## config.mk

```make
export PLATFORM = ihp-sg13g2
export DESIGN_NAME = mux4way_rr
export DESIGN_NICKNAME = d
export VERILOG_FILES = /design/src/rtl/mux4way_rr.sv
export SDC_FILE = /design/constraint.sdc
export NUM_CORES = 1
export LEC_CHECK = 0
export ABC_CLOCK_PERIOD_IN_PS = 1400
export BUFFER_PORTS_ARGS = -buffer_cell sg13g2_buf_2
export CAP_MARGIN = 20
export CELL_PAD_IN_SITES_DETAIL_PLACEMENT = 0
export CELL_PAD_IN_SITES_GLOBAL_PLACEMENT = 1
export CORE_ASPECT_RATIO = 0.9
export CORE_MARGIN = 24
export CORE_UTILIZATION = 33
export DETAILED_ROUTE_END_ITERATION = 6
export GPL_ROUTABILITY_DRIVEN = 1
export PLACE_DENSITY = 0.83
export SETUP_SLACK_MARGIN = 0.4
export SLEW_MARGIN = 15
export SYNTH_ARGS = -nofsm -noshare
export SYNTH_HDL_FRONTEND = slang
export SYNTH_SLANG_ARGS = --single-unit
```

## constraint.sdc

```tcl
create_clock -name clk -period 1.4 [get_ports clk]
set_input_delay 0.28 -clock clk [delete_from_list [all_inputs] [get_ports clk]]
set_output_delay 0.28 -clock clk [all_outputs]
set_load 0.02 [all_outputs]
```

## src/rtl/mux4way_rr.sv

```systemverilog
// mux4way_rr -- 4-to-1 valid/ready merge with a registered output channel.
//
// Four upstream channels compete for one output register. The channel that
// wins is granted round-robin, starting the search at pointer ptr, and ptr
// moves to the channel after the winner on every transfer. The output is
// tagged with z = source channel - 1, which matches the select encoding of
// dmux4way, so replies can be routed back.
//
// Build option:
//   MUX4WAY_FIXED_PRIO_EN  defined   -> no pointer, fixed priority ch1>ch2>ch3>ch4
//                          undefined -> round-robin (default)
//
// Ports:
//   clk, rst_n                 clock, asynchronous active-low reset
//   in1..in4 / valid1..valid4  upstream data and valid
//   ready1..ready4             upstream ready (granted channel, slot free)
//   out, z, out_valid          registered merged word, source tag, valid
//   out_ready                  downstream accept
module mux4way_rr #(
   parameter int WIDTH = 16
) (
   input  logic             clk,
   input  logic             rst_n,
   input  logic [WIDTH-1:0] in1,
   input  logic [WIDTH-1:0] in2,
   input  logic [WIDTH-1:0] in3,
   input  logic [WIDTH-1:0] in4,
   input  logic             valid1,
   input  logic             valid2,
   input  logic             valid3,
   input  logic             valid4,
   output logic             ready1,
   output logic             ready2,
   output logic             ready3,
   output logic             ready4,
   output logic [WIDTH-1:0] out,
   output logic [1:0]       z,
   output logic             out_valid,
   input  logic             out_ready
);

   logic [3:0]       w_valid;
   logic [3:0]       w_grant;
   logic [1:0]       w_gidx;
   logic             w_found;
   logic             w_free;
   logic             w_xfer;
   logic [1:0]       w_ptr;
   logic [WIDTH-1:0] w_din;

   logic [WIDTH-1:0] r_out;
   logic [1:0]       r_z;
   logic             r_out_valid;

   assign w_valid = {valid4, valid3, valid2, valid1};
   assign w_free  = ~r_out_valid | out_ready;
   // A grant only implies a valid, so any grant with a free slot is a transfer.
   assign w_xfer  = w_found & w_free;

`ifdef MUX4WAY_FIXED_PRIO_EN
   // Search always starts at ch1.
   assign w_ptr = 2'b00;
`else
   logic [1:0] r_ptr;

   always_ff @(posedge clk or negedge rst_n) begin
      if (!rst_n)      r_ptr <= 2'b00;
      else if (w_xfer) r_ptr <= w_gidx + 2'd1;
   end

   assign w_ptr = r_ptr;
`endif

   // Walk the channels in priority order ptr, ptr+1, ... (mod 4) and pick the
   // first one that is valid.
   always_comb begin
      logic [1:0] idx;
      idx     = 2'b00;
      w_gidx  = 2'b00;
      w_found = 1'b0;
      for (int i = 0; i < 4; i++) begin
         idx = w_ptr + 2'(i);
         if (!w_found && w_valid[idx]) begin
            w_found = 1'b1;
            w_gidx  = idx;
         end
      end
      w_grant = w_found ? (4'b0001 << w_gidx) : 4'b0000;
   end

   always_comb begin
      case (w_gidx)
         2'd0:    w_din = in1;
         2'd1:    w_din = in2;
         2'd2:    w_din = in3;
         default: w_din = in4;
      endcase
   end

   // rst_n gates the readys so nothing is handshaken while reset is held.
   assign ready1 = w_grant[0] & w_free & rst_n;
   assign ready2 = w_grant[1] & w_free & rst_n;
   assign ready3 = w_grant[2] & w_free & rst_n;
   assign ready4 = w_grant[3] & w_free & rst_n;

   always_ff @(posedge clk or negedge rst_n) begin
      if (!rst_n) begin
         r_out       <= '0;
         r_z         <= 2'b00;
         r_out_valid <= 1'b0;
      end else if (w_xfer) begin
         r_out       <= w_din;
         r_z         <= w_gidx;
         r_out_valid <= 1'b1;
      end else if (out_ready) begin
         // Drained with nothing to refill: data and tag keep their last values.
         r_out_valid <= 1'b0;
      end
   end

   assign out       = r_out;
   assign z         = r_z;
   assign out_valid = r_out_valid;

endmodule

```

==> reports/qor.csv, run 1 <==
stage,metric,value,unit
routing,viasPerCell,5.82,
logic_synthesis,avgSynthCellArea,15.2,um^2
power,total_power,2.92,mW
status,status,"finished, final reports clean",
clock_network,htree_levels,2,
logic_synthesis,synth_most_common_cell,and2_1,
power,ir_drop,8.36,mV
worst_setup_path,slowest_stage,dfrbpq_2,
grt,overflow,0,
clock_network,path_clk_slew,40,ps
worst_setup_path,crit_arrival,1070,ps
routing,post-route-drc-count,0,
job,maxCapViolations,0,
power,p_leak,246,nW
timing,rsz0062_at_grt,true,
clock_network,clkSinkCount,21,
floorplanning,tap_cells,0,
grt,grt_pass1_wl,12.5,mm
timing,slew_headroom,90.1,%
grt,grtUsageTotal,6.12,%
place,dp_hpwl,7.10,mm
timing,period_share,96.5,%
logic_synthesis,netlist_area,0.00259,mm^2
clock_network,clk_latency,190,ps
cells_and_area,num-nets-final,364,
worst_setup_path,cp_num_buf_inv,3,
routing,wl_metal3,3.93,mm
clock_network,root_buffer,buf_4,
grt,grt_max_degree,9,
worst_setup_path,crit_chain,"buf_1, nand2_2, a21oi_2, or3_1, buf_8, nor3_2, buf_2",
floorplanning,rows,21,
logic_synthesis,synthTopCellsByCount,"and2_1 (33), a22oi_1 (32), dfrbpq_1 (21)",
grt,grt_pass1_vias,1845,
clock_network,cts_buffer_depth,2,
routing,drtIter0Drc,85,
worst_setup_path,crit_required,1120,ps
clock_network,numCtsBuffers,5,
cells_and_area,area_growth,49.5,%
routing,wire_per_inst,29.5,um
power,p_per_area,754,mW/mm^2
logic_synthesis,synth_ff_type,dfrbpq_1,
worst_setup_path,crit_type,reg -> out,
place,port_buffers,93,
worst_setup_path,cp_max_fo,5,
logic_synthesis,yosysTopAreaCellShare,39.7,%
clock_network,cts_tree,built,
grt,grt_antenna_before_repair,0,
floorplanning,fp.coreArea,0.00739,mm^2
timing,finalCriticalPeriod,1350,ps
cells_and_area,diodes,0,
logic_synthesis,synth.distinct_cells,24,
worst_setup_path,worst_path_largest_cell_delay,210,ps
routing,postRouteAntennaNets,0,
routing,vias,1712,
cells_and_area,final_layout_size_suffix_gt1_share,45.2,%
floorplanning,fp.dieW,141,um
floorplanning,top_level_ports,94,
timing,fanout_violations,0,
place,place_congestion,0.560,
routing,wl_metal4,212,um
logic_synthesis,synth_nets,242,
floorplanning,initial_core_util,35.1,%
place,dpl_cell_area,0.00351,mm^2
routing,drt_wl_total,8.67,mm
timing,fmax,740,MHz
worst_setup_path,critPathTopFamily,buffers and inverters,
logic_synthesis,ys_seq_area_share,39.7,%
routing,dr.pass1.iters,4,
floorplanning,die_h,132,um
timing,hold_viol,0,
logic_synthesis,syn_inst,171,
timing,slew_viol_final,0,
worst_setup_path,startpoint_type,flip-flop,
timing,tightest_slew,247,ps
logic_synthesis,ys_warn_count,1,
cells_and_area,final_cell_area,0.00388,mm^2
timing,finalSetupViolCount,0,
logic_synthesis,ys_ff_latch,21,
hold_path,min_path_type,reg -> reg,
worst_setup_path,endpoint_kind,output port,
floorplanning,dieArea,0.0187,mm^2
timing,fin_skew,2.02,ps
routing,metal2_length,4.52,mm
logic_synthesis,synth.largest_area_cell,dfrbpq_1,
cells_and_area,nFillCells,452,
logic_synthesis,synth_area_leaders,"dfrbpq_1 (40%), a22oi_1 (13%), and2_1 (12%)",
-- worst register-to-register path, delay by kind of cell, from the launching register on --
family                 cells  stage delay, ps
flip-flops                 1             220
buffers and inverters      5             410
AO/OA/AOI/OAI              3             300
AND/OR/NAND/NOR            2             180
-- metal layers --
| metal | vias to the layer above | part of all wire, % | track usage [%] |
|---|---|---|---|
| Metal1 | 895 | - | - |
| Metal2 | 778 | 52 | 15.0 |
| Metal3 | 39 | 45 | 9.96 |
| Metal4 | 0 | 2.4 | 0 |
| Metal5 | - | 0 | 0 |
-- placed cells by master, fill, tap and decap left out, types with 2 or more instances in the layout --
cell,instances
buf_2,101
and2_1,33
a22oi_1,32
dfrbpq_1,20
buf_1,18
nor2_1,17
a221oi_1,17
buf_8,8
inv_1,6
buf_4,6
nand2b_1,4
nand2_1,4
nor2_2,4
nand2_2,3
o21ai_1,3
nor3_2,3
a21oi_2,2
nor2b_1,2
buf_16,2
-- kinds of logic (layout without fill, tap and decap cells) --
group	after synthesis	in the layout	synth area share (%)
AO/OA/AOI/OAI	55	55	25.2
XOR/XNOR	1	1	0.560
AND/OR/NAND/NOR	75	75	25.7
buffers and inverters	18	141	8.19
multiplexers	1	1	0.700
flip-flops	21	21	39.7
-- state kept, by name, indices dropped and copies added (netlist names) --
name and cells:
out 16, z 2, r_ptr 2, out_valid 1
-- power breakdown --
part	internal, mW	total, mW	switching (mW)
Sequential	1.15	1.25	0.101
Combinational	0.696	1.40	0.703
Clock	0.138	0.273	0.135
Total	1.98	2.92	0.938
-- per-stage QoR --
| step | setup TNS, ps | hold slack (ps) | setup slack [ps] | util (%) | instances |
|---|---|---|---|---|---|
| after floorplan | 0 | 307 | 190 | - | 171 |
| after global placement | 0 | 274 | 76.1 | 47.5 | 274 |
| after detailed placement | -4.71 | 287 | -4.71 | 47.5 | 274 |
| after CTS | 0 | 300 | 58.2 | 51.1 | 291 |
| after global routing | -33.0 | 295 | -17.4 | 52.4 | 294 |
| final | 0 | 297 | 48.5 | 52.4 | 294 |
-- path summary, 6_finish.rpt --
check / from / to / slack, ps / depth (start not counted)
max: r_ptr[1] / ready2 / 50 / 7
min reg2reg: z[0] / z[0] / 300 / 2
max reg2reg: r_ptr[1] / out[9] / 150 / 10
max in group asynchronous: rst_n / out[9] / 650 / 3
min: z[0] / z[0] / 300 / 2
min in group asynchronous: rst_n / out[8] / 310 / 1
-- area by class of cell --
class	instances	area, um^2	share of cell area [%]
multi-input combinational	132	1400	36.1
timing repair buffer	130	1340	34.6
sequential	21	1030	26.6
clock buffer	5	72.6	1.87
clock inverter	3	16.3	0.421
inverter	3	16.3	0.421
-- what timing repair did --
| action | in CTS | in global routing |
|---|---|---|
| pin swaps | 12 | 28 |
| hold buffers | 0 | 0 |
| setup buffers | 9 | 3 |
| hold endpoints to repair | 0 | 0 |
| endpoints found under the setup margin | 24 | 24 |
| cloned | 0 | 0 |
| gates resized for setup | 15 | 7 |
No activity file was read; power rests on OpenSTA's default activity.
==> inputs of run 2 (changes only) <==
- ABC_AREA: default -> 1
- CORE_MARGIN: 24 -> 20
- CORE_UTILIZATION: 33 -> 34
- PLACE_DENSITY: 0.83 -> 0.84
==> reports/qor.csv, run 2 <==
stage,metric,value,unit
place,port_buffers,93,
logic_synthesis,ys_ff_latch,21,
floorplanning,rows,23,
cells_and_area,nFillCells,520,
routing,wl_metal4,220,um
status,status,"finished, violations left",
logic_synthesis,synth_ff_type,dfrbpq_1,
routing,postRouteAntennaNets,0,
cells_and_area,ff_latch_area,0.00103,mm^2
place,place_ws,-156,ps
worst_setup_path,r2r_start,r_ptr[0],
clock_network,clk_latency,190,ps
grt,overflow,0,
cells_and_area,num-nets-final,504,
worst_setup_path,crit_required,1120,ps
logic_synthesis,synth_area_leaders,"dfrbpq_1 (33%), nand3_1 (17%), nand2_1 (12%)",
timing,slew_viol_final,0,
worst_setup_path,rrSetupSlack,-190,ps
routing,vias,2262,
grt,grt_pass1_wl,15.0,mm
floorplanning,initial_core_util,35.8,%
logic_synthesis,synth.largest_area_cell,dfrbpq_1,
floorplanning,die_h,131,um
floorplanning,tap_cells,0,
job,maxCapViolations,0,
timing,rsz0062_at_grt,true,
logic_synthesis,syn_inst,270,
floorplanning,fp.dieW,141,um
clock_network,numCtsBuffers,5,
cells_and_area,diodes,0,
hold_path,min_path_type,in -> reg,
hold_path,min_path_cells,2,
logic_synthesis,synth_nets,341,
cells_and_area,multi_input_area,0.00202,mm^2
logic_synthesis,ys_seq_area_share,32.8,%
grt,grt_pass1_vias,2299,
routing,post-route-drc-count,0,
logic_synthesis,synthTopCellsByCount,"nand3_1 (60), nand2_1 (51), nor2_1 (35)",
logic_synthesis,netlist_area,0.00314,mm^2
clock_network,cts_tree,built,
routing,metal2_length,5.61,mm
clock_network,cts_buffer_depth,2,
logic_synthesis,avgSynthCellArea,11.6,um^2
hold_path,min_to,out_valid,
logic_synthesis,ys_warn_count,1,
timing,setup_slack,-218,ps
worst_setup_path,r2r_end,out[5],
routing,drtIter0Drc,114,
worst_setup_path,rr_worst_depth,15,
worst_setup_path,crit_arrival,1340,ps
timing,finalSetupViolCount,22,
worst_setup_path,cp_max_fo,5,
worst_setup_path,startpoint_type,flip-flop,
logic_synthesis,synth.distinct_cells,22,
cells_and_area,final_layout_size_suffix_gt1_share,44.0,%
clock_network,root_buffer,buf_4,
timing,slew_headroom,88.6,%
worst_setup_path,crit_type,reg -> out,
logic_synthesis,synth_most_common_cell,nand3_1,
timing,fmax,618,MHz
place,dp_hpwl,8.20,mm
grt,grt_max_degree,9,
floorplanning,top_level_ports,94,
worst_setup_path,endpoint_kind,output port,
status,violations,setup timing,
clock_network,cts_hold_buffers,0,
timing,fanout_violations,0,
routing,viasPerCell,5.21,
routing,wl_metal3,4.18,mm
cells_and_area,largest_reg_flops,16,
clock_network,path_clk_slew,50,ps
timing,hold_viol,0,
cells_and_area,layout_common_cells,"buf_2 (107), nand3_1 (60), buf_1 (40)",
timing,period_share,116,%
timing,fin_skew,8.17,ps
cells_and_area,final_common_cell,buf_2,
routing,wire_per_inst,23.1,um
timing,tightest_slew,285,ps
place,place_congestion,0.594,
hold_path,min-delay-start,out_ready,
floorplanning,fp.coreArea,0.00876,mm^2
timing,finalCriticalPeriod,1620,ps
clock_network,clkSinkCount,21,
clock_network,htree_levels,2,
cells_and_area,area_growth,63.3,%
routing,drt_wl_total,10.0,mm
logic_synthesis,yosysTopAreaCellShare,32.8,%
cells_and_area,post-route-util,58.4,%
floorplanning,dieArea,0.0185,mm^2
grt,grt_antenna_before_repair,0,
grt,grtUsageTotal,7.28,%
routing,dr.pass1.iters,4,
[run 2: cell types whose count changed after synthesis, moves of 17 or more]
cell      change
a221oi_1     -17
a22oi_1      -32
and2_1       -33
nand2_1      +45
nand3_1      +60
nor2_1       +17
nor2b_1      +17
[run 2: routing by layer]
layer	up-vias	global-route usage, %	share of wire, %
Metal3	49	11.2	42
Metal5	-	0	0
Metal1	1221	-	-
Metal4	0	0	2.2
Metal2	992	18.8	56
[run 2: critical path, stage by stage, from the launching register on]
cell	delay (ps)
dfrbpq_2	230
buf_2	110
nand2_2	50
nand2_2	50
nor2_2	40
o21ai_1	150
nand3_1	170
buf_8	120
nor3_2	90
buf_2	140
[run 2: how the worst max path moves through the flow]
stage	start	endpoint	slack [ps]	cells after the start
2_1_floorplan	valid4	ready1	70	9
5_1_grt	r_ptr[1]	ready2	-320	7
3_5_place_dp	valid2	out[5]	-160	15
3_3_place_gp	valid4	out[5]	-100	14
6_report	r_ptr[0]	ready2	-220	9
4_1_cts	r_ptr[0]	ready2	-200	10
[run 2: cell families after synthesis]
| family | after synthesis | synth area share (%) |
|---|---|---|
| simple gates | 194 | 51.6 |
| buf+inv | 35 | 9.14 |
| flops | 21 | 32.8 |
| xor+xnor | 2 | 0.926 |
| compound gates | 18 | 5.50 |
[run 2: through the flow]
step / hold slack, ps / cells / cell area, um^2 / setup TNS (ps)
6_report: 250 / 434 / 5120 / -3210
5_1_grt: 241 / 434 / 5120 / -5550
4_1_cts: 242 / 430 / 5050 / -2280
3_5_place_dp: 286 / 402 / 4460 / -1840
3_3_place_gp: 278 / 402 / 4460 / -1300
2_1_floorplan: 327 / 270 / 3210 / 0
[run 2: area by class of cell]
class | count | share of cell area [%]
flip-flops and latches | 21 | 20.1
multi-input cells | 214 | 39.5
clock buffers | 5 | 1.42
repair buffers | 171 | 36.3
clock inverters | 3 | 0.319
inverters | 20 | 2.30
[run 2: timing repair]
item / CTS / global route
gates resized for setup: 52 / 9
setup buffers: 20 / 4
setup endpoints to repair: 25 / 25
pin swaps: 19 / 5
Power of run 2 is left out: the tool's default activity adds up to more than one toggle a clock period on the data nets, which glitch-free logic cannot reach.
==> inputs of run 3 (changes only) <==
- CELL_PAD_IN_SITES_DETAIL_PLACEMENT: 0 -> 1
- CORE_MARGIN: 20 -> 35
- CTS_CLUSTER_SIZE: default -> 5
==> reports/qor.csv, run 3 (synthesis gave the netlist of run 2 again) <==
stage,metric,value,unit
timing,fmax,544,MHz
clock_network,clkSinkCount,21,
cells_and_area,area_growth,65.7,%
grt,grt_max_degree,9,
clock_network,path_clk_slew,50,ps
worst_setup_path,crit_required,1480,ps
clock_network,cts_hold_buffers,0,
floorplanning,top_level_ports,94,
floorplanning,rows,23,
timing,period_share,131,%
timing,rsz0062_at_grt,true,
routing,wl_metal3,5.61,mm
routing,dr.pass1.iters,4,
routing,wl_metal4,901,um
worst_setup_path,rrSetupSlack,-440,ps
worst_setup_path,r2r_end,out[4],
floorplanning,fp.coreArea,0.00876,mm^2
cells_and_area,layout_common_cells,"buf_2 (109), nand3_1 (60), buf_1 (48)",
clock_network,clk_latency,200,ps
job,maxCapViolations,0,
worst_setup_path,cp_max_fo,5,
grt,grt_pass1_wl,18.7,mm
timing,tightest_slew,300,ps
floorplanning,die_h,161,um
worst_setup_path,rr_worst_depth,16,
cells_and_area,final_cell_area,0.00520,mm^2
worst_setup_path,crit_type,reg -> reg,
hold_path,min_to,out_valid,
clock_network,numCtsBuffers,5,
cells_and_area,nFillCells,678,
floorplanning,fp.dieW,171,um
timing,hold_viol,0,
grt,grt_pass1_vias,2492,
clock_network,root_buffer,buf_4,
cells_and_area,final_layout_size_suffix_gt1_share,44.6,%
place,dpl_cell_area,0.00441,mm^2
cells_and_area,num-nets-final,516,
place,place_ws,-192,ps
place,place_congestion,0.552,
worst_setup_path,r2r_start,r_ptr[0],
clock_network,cts_tree,built,
worst_setup_path,endpoint_kind,flip-flop,
floorplanning,tap_cells,0,
routing,metal2_length,8.46,mm
routing,wire_per_inst,33.6,um
timing,finalSetupViolCount,24,
hold_path,min_path_type,in -> reg,
hold_path,min_path_cells,2,
worst_setup_path,crit_arrival,1920,ps
grt,grt_antenna_before_repair,0,
status,status,"finished, violations left",
clock_network,cts_buffer_depth,2,
place,dp_hpwl,10.6,mm
timing,slew_headroom,88.0,%
timing,fin_skew,10.1,ps
worst_setup_path,startpoint_type,flip-flop,
grt,overflow,0,
status,violations,setup timing,
routing,viasPerCell,5.84,
routing,postRouteAntennaNets,0,
timing,slew_viol_final,0,
hold_path,min-delay-start,out_ready,
cells_and_area,diodes,0,
clock_network,htree_levels,2,
timing,fanout_violations,0,
routing,post-route-drc-count,0,
cells_and_area,final_common_cell,buf_2,
routing,drt_wl_total,15.0,mm
cells_and_area,largest_reg_flops,16,
timing,fin_tns_setup,-7060,ps
timing,setup_slack,-437,ps
place,port_buffers,93,
grt,grtUsageTotal,6.18,%
floorplanning,dieArea,0.0276,mm^2
floorplanning,initial_core_util,35.8,%
routing,drtIter0Drc,230,
timing,finalCriticalPeriod,1840,ps
routing,vias,2605,
run 3: area by class of cell:
type	instances	area [um^2]	area share, %
Clock inverter	3	16.3	0.314
Timing Repair Buffer	183	1930	37.1
Sequential cell	21	1030	19.9
Clock buffer	5	72.6	1.40
Inverter	20	116	2.23
Multi-Input combinational cell	214	2030	39.1
run 3: worst max-delay path: stages (launching register included):
cell	delay, ps
dfrbpq_2	270
buf_8	110
xor2_1	170
buf_2	120
nor2_2	40
nor2_2	70
buf_1	90
nand2_2	60
nand2_2	40
a21oi_2	80
buf_2	100
buf_8	80
buf_2	90
nand3_1	70
nand3_1	130
nor2b_1	130
nor2b_1	50
run 3: worst max-delay path by stage:
stage	from	end	slack, ps	depth (start not counted)
after floorplan	valid4	ready1	70	9
after global placement	valid2	out[8]	-110	14
after detailed placement	valid3	out[9]	-190	15
after CTS	r_ptr[0]	ready2	-260	11
after global routing	r_ptr[0]	out[4]	-500	16
final	r_ptr[0]	out[4]	-440	16
run 3: timing repair:
item,in CTS,in global routing
endpoints found under the setup margin,25,25
pin swaps,19,25
resized for setup,46,33
setup buffers,14,23
run 3: stage by stage:
step | instances | hold WS (ps) | utilization (%)
after floorplan | 270 | 327 | -
final | 446 | 256 | 59.3
after CTS | 423 | 256 | 55.7
after global routing | 446 | 254 | 59.3
after detailed placement | 401 | 297 | 50.4
after global placement | 401 | 275 | 50.4
run 3: per-layer routing:
layer   share of wire, %  up-vias  GRT usage [%]
Metal4               6.0        0              0
Metal5                 0        -              0
Metal1                 -     1249              -
Metal2                56     1227           16.6
Metal3                37      129           8.87
Power of run 3 is left out for the same reason.
